### config.mk
export PLATFORM = asap7
export DESIGN_NAME = noc_flit_injector
export DESIGN_NICKNAME = d
export VERILOG_FILES = /design/src/rtl/noc_flit_injector.sv
export SDC_FILE = /design/constraint.sdc
export NUM_CORES = 1
export LEC_CHECK = 0
export BUFFER_PORTS_ARGS = -buffer_cell BUFx2_ASAP7_75t_R
export CAP_MARGIN = 20
export CORE_UTILIZATION = 40
export CORNER = WC
export CTS_CLUSTER_SIZE = 12
export DETAILED_ROUTE_END_ITERATION = 7
export GPL_TIMING_DRIVEN = 0
export HOLD_SLACK_MARGIN = 10.0
export SYNTH_ARGS = -nofsm -noshare
export SYNTH_HDL_FRONTEND = slang
export SYNTH_SLANG_ARGS = --single-unit
### constraint.sdc
# times in ps, capacitances in fF
create_clock -name clk -period 463 [get_ports clk]
set_input_delay 92.6 -clock clk [delete_from_list [all_inputs] [get_ports clk]]
set_output_delay 92.6 -clock clk [all_outputs]
set_load 10 [all_outputs]
### src/rtl/noc_flit_injector.sv
// Transmit-side NoC interface: turns a packet descriptor plus payload words into
// head/body/tail flits on a valid/ack router port, with ack timeout, retry and abort.
module noc_flit_injector #(
    parameter int unsigned DATA_W      = 32,
    parameter int unsigned DEST_W      = 4,
    parameter int unsigned LEN_W       = 4,
    parameter int unsigned MAX_LEN     = 8,
    parameter int unsigned ACK_TIMEOUT = 16,
    parameter int unsigned MAX_RETRY   = 3
) (
    input  logic                clk,
    input  logic                reset,
    input  logic                pkt_valid,
    input  logic [DEST_W-1:0]   pkt_dest,
    input  logic [LEN_W-1:0]    pkt_len,
    output logic                pkt_ready,
    input  logic [DATA_W-1:0]   word_data,
    input  logic                word_valid,
    output logic                word_ready,
    output logic                flit_valid,
    output logic [DATA_W+1:0]   flit_data,
    input  logic                router_ack,
    input  logic                router_available,
    output logic                pkt_done,
    output logic                err
);

    localparam int unsigned TO_W = $clog2(ACK_TIMEOUT + 1);
    localparam int unsigned RT_W = $clog2(MAX_RETRY + 2);

    localparam logic [1:0] TYPE_HEAD = 2'b01;
    localparam logic [1:0] TYPE_BODY = 2'b10;
    localparam logic [1:0] TYPE_TAIL = 2'b11;

    typedef enum logic [2:0] {
        ST_IDLE,
        ST_SEND,
        ST_WAIT_ACK,
        ST_BACKOFF,
        ST_FETCH
    } state_t;

    state_t             r_state;
    logic [DATA_W+1:0]  r_flit;
    logic [LEN_W-1:0]   r_len;
    logic [LEN_W-1:0]   r_sent_cnt;
    logic [TO_W-1:0]    r_to_cnt;
    logic [RT_W-1:0]    r_retry_cnt;
    logic               r_pkt_done;
    logic               r_err;

    logic               w_len_ok;
    logic [DATA_W-1:0]  w_head;
    logic [LEN_W-1:0]   w_sent_nxt;
    logic               w_is_tail;
    logic               w_timeout;

    // Descriptor validation, head payload and per-flit status decode
    always_comb begin
        w_len_ok                     = (pkt_len != '0) && (pkt_len <= LEN_W'(MAX_LEN));
        w_head                       = '0;
        w_head[LEN_W-1:0]            = pkt_len;
        w_head[DEST_W+LEN_W-1:LEN_W] = pkt_dest;
        w_sent_nxt                   = r_sent_cnt + LEN_W'(1);
        w_is_tail                    = (r_flit[DATA_W+1:DATA_W] == TYPE_TAIL);
        w_timeout                    = (r_to_cnt == TO_W'(ACK_TIMEOUT - 1));
    end

    // Handshake outputs are decoded straight from the state
    assign pkt_ready  = (r_state == ST_IDLE) && !reset;
    assign word_ready = (r_state == ST_FETCH);
    assign flit_valid = (r_state == ST_WAIT_ACK) || ((r_state == ST_SEND) && router_available);
    assign flit_data  = r_flit;
    assign pkt_done   = r_pkt_done;
    assign err        = r_err;

    // Packet serializer FSM; the flit register only reloads on entry to SEND from IDLE/FETCH
    always_ff @(posedge clk) begin
        if (reset) begin
            r_state     <= ST_IDLE;
            r_flit      <= '0;
            r_len       <= '0;
            r_sent_cnt  <= '0;
            r_to_cnt    <= '0;
            r_retry_cnt <= '0;
            r_pkt_done  <= 1'b0;
            r_err       <= 1'b0;
        end else begin
            r_pkt_done <= 1'b0;
            r_err      <= 1'b0;
            case (r_state)
                ST_IDLE: begin
                    if (pkt_valid) begin
                        if (w_len_ok) begin
                            r_len       <= pkt_len;
                            r_flit      <= {TYPE_HEAD, w_head};
                            r_sent_cnt  <= '0;
                            r_retry_cnt <= '0;
                            r_state     <= ST_SEND;
                        end else begin
                            r_err <= 1'b1;
                        end
                    end
                end
                ST_SEND: begin
                    if (router_available) begin
                        r_to_cnt <= '0;
                        r_state  <= ST_WAIT_ACK;
                    end
                end
                ST_WAIT_ACK: begin
                    // An ack in the timeout cycle still completes the flit
                    if (router_ack) begin
                        if (w_is_tail) begin
                            r_pkt_done <= 1'b1;
                            r_state    <= ST_IDLE;
                        end else begin
                            r_state <= ST_FETCH;
                        end
                    end else if (w_timeout) begin
                        if (r_retry_cnt == RT_W'(MAX_RETRY)) begin
                            r_err   <= 1'b1;
                            r_state <= ST_IDLE;
                        end else begin
                            r_retry_cnt <= r_retry_cnt + RT_W'(1);
                            r_state     <= ST_BACKOFF;
                        end
                    end else begin
                        r_to_cnt <= r_to_cnt + TO_W'(1);
                    end
                end
                ST_BACKOFF: begin
                    r_state <= ST_SEND;
                end
                ST_FETCH: begin
                    if (word_valid) begin
                        r_flit      <= {(w_sent_nxt == r_len) ? TYPE_TAIL : TYPE_BODY, word_data};
                        r_sent_cnt  <= w_sent_nxt;
                        r_retry_cnt <= '0;
                        r_state     <= ST_SEND;
                    end
                end
                default: begin
                    r_state <= ST_IDLE;
                end
            endcase
        end
    end

endmodule

; ---- Word level (Yosys, flattened, before mapping)
; Cells that the tools add are included.
[op_classes]
eq_ne = 17
muxes = 36
n_reduce_logical = 16
n_addsub = 3
magnitude_cmp = 1
n_bitwise = 2
[op_table]
columns = op, count
row1 = two-way mux 34 bit, 3
row2 = case mux 34 bit (2 select lines), 1
row3 = two-way mux 3 bit, 13
row4 = != test 2 bit (second input constant), 8
row5 = two-way mux 5 bit, 3
row6 = case mux 3 bit (5 select lines), 1
row7 = two-way mux 4 bit, 3
row8 = case mux 5 bit (2 select lines), 1
row9 = == test 3 x 2 -> 1 bit (second input constant), 3
row10 = case mux 3 bit (3 select lines), 1
row11 = case mux 4 bit (2 select lines), 1
row12 = AND reduction 4 bit, 2
row13 = two-way mux 1 bit, 7
row14 = AND reduction 7 bit, 1
row15 = adder 5 x 1 -> 5 bit (second input constant), 1
row16 = == test 5 x 4 -> 1 bit (second input constant), 1
row17 = AND reduction 5 bit, 1
row18 = adder 4 x 1 -> 4 bit (second input constant), 1
row19 = == test 4 bit, 1
row20 = <= comparator 4 bit (second input constant), 1
row21 = nonzero test 2 bit, 2
row22 = nonzero test 4 bit, 1
row23 = adder 3 x 1 -> 3 bit (second input constant), 1
row24 = == test 3 x 1 -> 1 bit (second input constant), 1
row25 = other kinds (13), 16
[word_totals]
output_inout_bits = 39
ff_bits = 55
in_bits = 46
elab_cells = 83

; ---- Depth between registers and ports, before layout
; Gate-level depths: netlist of the first run.
[depth]
ltp_word = 5
mapped_depth = 9
depth_no_buf = 6

; ---- Least setup slack after synthesis of the first run
; OpenSTA, ideal clock, no wires.
[synth_path]
kind = input port to flip-flop
from = in pkt_len[2]
to = reg r_len[1]
n_path_buf = 2
cell_stages = 7
setup_time_ps = 27.6
path_slack_ps = 62.2
arrival_ps = 373.2
required_ps = 435.4
path_cell_list = OR3x1 > XNOR2x1 > OR4x2 > BUFx3 > NAND2x1 > OA211x2 > BUFx2
[synth_via]
elab_chain_len = 3
word_cells_on_any_way = 4
classes_between = order compare: 1 / reduce/logical: 3
[synth_rtl]
columns = element, line_no
row1 = from (decl), 15  ; input logic [LEN_W-1:0] pkt_len,
row2 = <= comparator 4 bit / nonzero test 4 bit (equally long branches), 60  ; w_len_ok = (pkt_len != '0) && (pkt_len <= LEN_W'(MAX_LEN));
row3 = logical AND 1 bit (*), 60
row4 = AND reduction 3 bit (no line) (*), n/a
row5 = to (signal assigned), 95  ; r_len <= pkt_len;
row6 = to (decl), 45  ; logic [LEN_W-1:0] r_len;
; Mark *: on every way between the ends. The rest lies on a longest branch, timed or not.
; A chain may end at the register's enable or synchronous reset.

; ---- Worst setup path after layout of the first run
[layout_path]
from = reg r_state[0]
to = out flit_valid
[layout_via]
elab_chain_len = 3
word_cells_on_any_way = 4
classes_between = eq/ne: 2 / reduce/logical: 2
[layout_rtl]
columns = element, line_no
row1 = from (decl), 43  ; state_t r_state;
row2 = from (signal assigned), 80  ; r_state <= ST_IDLE;
row3 = from (signal assigned), 99  ; r_state <= ST_SEND;
row4 = from (signal assigned), 108  ; r_state <= ST_WAIT_ACK;
row5 = == test 3 x 1 -> 1 bit, 72  ; assign flit_valid = (r_state == ST_WAIT_ACK) || ((r_state == ST_SEND) && router_available);
row6 = logical AND 1 bit, 72
row7 = logical OR 1 bit (*), 72
row8 = to (decl), 20  ; output logic flit_valid,
; Marked as above.

==> run metrics, run 1 <==
area growth from synthesis to layout=26.3%; cell type with the largest total area after synthesis=DFFHQNx1_ASAP7_75t_R; upper clock frequency limit=2120 MHz; Synth async-reset ratio=0%; average cell area after synthesis=0.124 um2; clock tree skew after final layout=11.6 ps; Fillers=573; critical path class=reg2out; area taken by multi-input logic gates=19.2 um2; total cell area at the placement stage=49.0 um2; Initial DRC Count=73; core outline area=100 um2; post-synth design cell area=40.8 um2; sequential area share after synthesis=39.3%; vias post-DR=3055; P_leak=738 nW; RSZ-0062 raised after global routing=true; standard-cell row count=37; ratio of cells with drive above 1 in the final layout=51.7%; Worst Slack Setup Final=-9.77 ps; prevailing post-synth register cell=DFFHQNx1_ASAP7_75t_R; Critical Path Start Type=flip-flop; max capacitance violation total=0; Boundary Pins=85; number of detailed-route iterations in the first pass=4; wire length after detailed routing=831 um; post-route clock period utilization=102%; Slowest cell on crit path=DFFHQNx1_ASAP7_75t_R; hold violation total from the final report=0; number of levels the H-tree was split into=2; distinct cell type count after synthesis=32; largest net degree at the start of global routing=29; final instance area=51.5 um2; antenna-violating nets left=0; number of buffers on the longest clock path=2; nets in the synthesized netlist=374; count of endpoints failing setup in the final report=2; leading cell types by total area after synthesis=DFFHQNx1_ASAP7_75t_R, AND2x2_ASAP7_75t_R, AO32x1_ASAP7_75t_R, INVx1_ASAP7_75t_R, BUFx2_ASAP7_75t_R; CTS clk-pin slew, worst paths=82 ps; most common cell in the synthesized netlist=DFFHQNx1_ASAP7_75t_R; All-Layer GR Usage=6.74%; total design power=0.409 mW; fraction of post-synthesis cell area in the top cell type by area=39.3%; Post-Syn Instances=328; final worst path period need=473 ps; worst path cell trace=BUFx6f > BUFx12f > INVx5 > AND4x2 > OR2x2 > BUFx6f; Synthesis Warnings=1; actual transition at the worst max-transition pin=93.5 ps; class of the most critical hold timing path=in2reg; status=complete, but fails checks; number of clock sinks seen by CTS=55; die area=146 um2; post-layout net count=474; source-to-sink clock delay at the later pin of the worst-skew pair=91 ps; Worst Setup End Kind=output port; buffer cell driving the clock tree root=BUFx2_ASAP7_75t_R; Sequential cell area=16.0 um2; Initial Util=40.6%; arrival time at the worst endpoint=380 ps; chip height=12.1 um; largest stage delay on the critical path=97 ps; worst-case vdd ir drop=2.77 mV; horizontal die dimension=12.1 um; TritonCTS clock tree=done; wire length of the first global-routing pass=1310 um; maximum fanout count along the critical path=4; Overflow after GRT=0; leading post-synthesis cells by instance count=DFFHQNx1_ASAP7_75t_R, INVx1_ASAP7_75t_R, AND2x2_ASAP7_75t_R, AO32x1_ASAP7_75t_R, BUFx2_ASAP7_75t_R; Antenna Diode Count=0; number of global-route vias before repair=2897; failing checks=negative setup slack; pwr/cell area=7940 nW/um2; Routed WL per cell=1.65 um; max_slew headroom=70.8%; most frequent cell on the critical path=BUFx6f_ASAP7_75t_R; number of buffers inserted during clock tree synthesis=5; DRC viols=0; required arrival time at the worst endpoint=370 ps; number of register bits inferred by synthesis=55; final count of pins violating max slew=0; half-perimeter wire length of the detailed placement result=624 um; I/O Buffers=84; RePlAce Congestion=0.503; Via density=6.07
==> logic make-up after synthesis <==
logic type                after synthesis  share of synthesized area (%)
AOI/OAI and AO/OA                      76                           21.8
xor gates and xnor gates                6                           2.40
buffers and inverters                  90                           13.8
DFF                                    55                           39.3
and+or+nand+nor                       101                           22.6
==> worst paths after layout <==
kind	start	endpoint	slack, ps	depth (start not counted)
setup reg to reg	r_state[0]$_SDFFE_PP0P_	r_len[1]$_SDFFE_PP0P_	32	10
setup / recovery	r_state[0]$_SDFFE_PP0P_	flit_valid	-10	6
hold reg to reg	r_to_cnt[4]$_SDFFE_PP0P_	r_to_cnt[4]$_SDFFE_PP0P_	78	1
hold / removal	router_ack	pkt_done$_SDFF_PP0_	30	2
==> cell type report <==
class	count	area share, %
timing repair buffer	94	14.4
inverter	51	4.73
clock inverter	1	0.198
tap	74	4.19
sequential	55	31.1
multi-input combinational	183	37.3
clock buffer	7	1.78
timing repair inverter	1	0.170
buffer	37	6.03
==> per-stage QoR <==
stage / hold slack [ps] / std cells / setup WS (ps) / setup TNS [ps] / util [%]
2_1_floorplan: 77.0 / 328 / 62.2 / 0 / -
3_3_place_gp: 78.9 / 486 / -1.43 / -2.98 / 48.9
3_5_place_dp: 80.6 / 486 / -1.13 / -2.08 / 48.9
4_1_cts: 25.6 / 499 / -13.3 / -34.5 / 51.0
5_1_grt: 22.1 / 503 / -25.1 / -57.0 / 51.3
6_report: 29.7 / 503 / -9.77 / -14.0 / 51.3
==> where the power goes <==
part | switching [mW] | total, mW | leakage [nW] | internal (mW)
registers | 0.00827 | 0.141 | 141 | 0.133
logic | 0.111 | 0.201 | 578 | 0.0894
clock network | 0.0363 | 0.0665 | 18.3 | 0.0302
total | 0.155 | 0.409 | 738 | 0.253
==> flip-flops by register name, indices dropped and copies added, names as in the netlist <==
| register | count |
|---|---|
| flit_data | 34 |
| r_len | 4 |
| err | 1 |
| r_state | 3 |
| pkt_done | 1 |
| r_to_cnt | 5 |
| r_sent_cnt | 4 |
| r_retry_cnt | 3 |
==> metal layers <==
metal,track usage [%],vias to the layer above,wire [um]
M1,-,1285,-
M2,16.2,1580,361
M3,12.3,140,367
M4,2.16,50,57
M5,2.54,0,44
M6,0,0,0
M7,0,-,0
==> critical path, delay by kind of cell, from the launching register on <==
kind                   cells  cell delay (ps)
buffers and inverters      4              107
DFF                        1               97
and+or+nand+nor            2               83
==> placed cells by master (no fill, tap or decap), types with 3 or more instances in the layout <==
cell / n
AO32x1_ASAP7_75t_R: 27
AO21x1_ASAP7_75t_R: 13
BUFx4f_ASAP7_75t_R: 3
AND2x2_ASAP7_75t_R: 39
BUFx6f_ASAP7_75t_R: 6
XNOR2x2_ASAP7_75t_R: 3
OR2x2_ASAP7_75t_R: 6
INVx1_ASAP7_75t_R: 49
NOR2x1_ASAP7_75t_R: 9
OAI21x1_ASAP7_75t_R: 3
BUFx3_ASAP7_75t_R: 5
OR3x1_ASAP7_75t_R: 10
OR4x1_ASAP7_75t_R: 4
AND3x1_ASAP7_75t_R: 3
DFFHQNx1_ASAP7_75t_R: 55
AOI21x1_ASAP7_75t_R: 6
NAND2x1_ASAP7_75t_R: 18
OA211x2_ASAP7_75t_R: 16
BUFx2_ASAP7_75t_R: 121
OA21x2_ASAP7_75t_R: 5
==> what timing repair did <==
action                     4_1_cts  5_1_grt
setup buffers                    7        3
cloned                           0        1
setup endpoints to repair        3        3
pin swaps                        4        2
hold endpoints to repair         0        0
resized for setup               26        1
hold buffers                     0        0
(Power assumes the default switching activity.)
==> inputs of run 2 (changes only) <==
--- a/config.mk
+++ b/config.mk
@@ -8,4 +8,5 @@
 export BUFFER_PORTS_ARGS = -buffer_cell BUFx2_ASAP7_75t_R
 export CAP_MARGIN = 20
+export CORE_MARGIN = 2.5
 export CORE_UTILIZATION = 40
 export CORNER = WC
==> constraint.sdc (replaced) <==
# times in ps, capacitances in fF
create_clock -name clk -period 463 [get_ports clk]
set_input_delay 92.6 -clock clk [delete_from_list [all_inputs] [get_ports clk]]
set_output_delay 92.6 -clock clk [all_outputs]
set_load 1 [all_outputs]
==> run 2 against run 1 <==
The flow now finishes without violations. Combinational power fell by 18%. Critical path depth did not move. Worst hold slack improved by 3.0 ps. Final area shrank 1.2%. Cell count is 0.40% lower. Utilization grew 0.81 points. Non-clock buffer count rose by 1. First-iteration DRC count rose by 30%.
==> run metrics, run 2 (synthesized netlist as in run 1, its figures left out) <==
status=finished, final reports clean; number of hold buffers added after cts=0; actual transition at the worst max-transition pin=92.2 ps; hold violation total from the final report=0; Boundary Pins=85; die area=228 um2; number of buffer and inverter stages on the critical path=4; wire length of the first global-routing pass=1510 um; fraction of power consumed by the clock network=15.2%; max capacitance violation total=0; final worst path period need=461 ps; number of buffers on the longest clock path=2; buffer cell driving the clock tree root=BUFx2_ASAP7_75t_R; I/O Buffers=84; Initial DRC Count=95; number of clock sinks seen by CTS=55; Via density=6.25; required arrival time at the worst endpoint=370 ps; horizontal die dimension=15.1 um; number of instances in the placed design=484; switching portion of total power=32.9%; number of flip-flops under the largest register name=34; number of global-route vias before repair=2927; DRC viols=0; wire length after detailed routing=978 um; part of the power in registers=39.3%; All-Layer GR Usage=5.12%; M4 wire length=123 um; CTS clk-pin slew, worst paths=74 ps; Antenna Diode Count=0; most used cells in the layout excluding fill and tap cells=BUFx2_ASAP7_75t_R, DFFHQNx1_ASAP7_75t_R, INVx1_ASAP7_75t_R; total design power=0.360 mW; arrival time at the worst endpoint=368 ps; maximum fanout count along the critical path=5; internal reg-to-reg setup slack=40 ps; clock tree skew after final layout=9.88 ps; chip height=15.1 um; vias post-DR=3133; count of endpoints failing setup in the final report=0; sw power=0.118 mW; total cell area at the placement stage=49.0 um2; area growth from synthesis to layout=24.9%; number of levels the H-tree was split into=2; largest net degree at the start of global routing=29; cell class contributing the biggest share of worst-path delay=buffers and inverters; critical path class=reg2out; routed length on M2=380 um; core outline area=97.6 um2; RSZ-0062 raised after global routing=true; internal power summed over all cells=0.241 mW; source-to-sink clock delay at the later pin of the worst-skew pair=90 ps; class of the most critical hold timing path=in2reg; final count of pins violating max slew=0; antenna-violating nets left=0; post-route clock period utilization=99.5%; upper clock frequency limit=2170 MHz; number of detailed-route iterations in the first pass=4; max_slew headroom=71.2%; Overflow after GRT=0; worst path cell trace=BUFx6f > BUFx12f > INVx3 > AND4x2 > OR2x2 > BUFx3; largest stage delay on the critical path=96 ps; TritonCTS clock tree=done; ratio of cells with drive above 1 in the final layout=51.5%; Worst Setup End Kind=output port; most common library cell in the layout ignoring fill and taps=BUFx2_ASAP7_75t_R; P_leak=717 nW; post-layout net count=474; count of placed standard cells in the final layout, fillers left out=501; Slowest cell on crit path=DFFHQNx1_ASAP7_75t_R; final instance area=50.9 um2; RePlAce Congestion=0.540; Initial Util=41.8%; number of buffers inserted during clock tree synthesis=5; Routed WL per cell=1.95 um; pwr/cell area=7070 nW/um2; total length of routed M3 wires=395 um; end-of-flow core utilization=52.1%; Critical Path Start Type=flip-flop; Comb power frac=45.5%; worst-case vdd ir drop=2.31 mV; standard-cell row count=36; half-perimeter wire length of the detailed placement result=758 um; Fillers=567
==> run 2: cell types whose count changed in the layout (fill, tap and decap cells not counted), sizes merged <==
cell,change
INV,-1
BUF,+1
==> run 2: routing by layer <==
metal | track usage [%] | vias to the layer above | share of wire [%]
M5 | 2.58 | 0 | 8.1
M4 | 3.25 | 57 | 13
M7 | 0 | - | 0
M6 | 0 | 0 | 0
M2 | 11.0 | 1610 | 39
M3 | 8.58 | 182 | 40
M1 | - | 1284 | -
==> run 2: cell type report <==
type / instances / area, um2 / share of cell area [%]
multi-input combinational: 183 / 19.2 / 37.8
clock inverter: 1 / 0.0729 / 0.143
buffer: 37 / 3.11 / 6.10
timing repair buffer: 95 / 7.28 / 14.3
sequential: 55 / 16.0 / 31.5
tap: 72 / 2.10 / 4.12
clock buffer: 7 / 0.685 / 1.35
inverter: 51 / 2.41 / 4.73
==> run 2: worst paths after layout <==
path,start,end,depth (start not counted)
worst min-delay path,router_ack,pkt_done$_SDFF_PP0_,2
worst min register to register,r_to_cnt[4]$_SDFFE_PP0P_,r_to_cnt[4]$_SDFFE_PP0P_,1
worst max register to register,r_state[0]$_SDFFE_PP0P_,r_len[0]$_SDFFE_PP0P_,10
worst max-delay path,r_state[0]$_SDFFE_PP0P_,flit_valid,6
==> run 2: through the flow <==
stage	setup slack, ps	hold slack [ps]	setup TNS, ps
final	2.14	32.8	0
after global routing	-15.7	24.8	-20.1
after CTS	-3.86	28.9	-6.73
after detailed placement	6.21	80.4	0
after global placement	6.54	79.8	0
after floorplan	62.2	77.0	0
==> run 2: power groups by stage <==
stage / Combinational [mW] / Clock, mW / Sequential [mW]
3_5_place_dp: 0.147 / 0 / 0.146
3_3_place_gp: 0.146 / 0 / 0.146
4_1_cts: 0.159 / 0.0561 / 0.142
5_1_grt: 0.172 / 0.0589 / 0.143
6_report: 0.164 / 0.0547 / 0.141
2_1_floorplan: 0.117 / 0 / 0.145
==> run 2: timing repair <==
item,CTS,global route
resized for setup,15,6
pin swaps,3,4
gates cloned,0,0
setup endpoints to repair,2,3
setup buffers,8,3
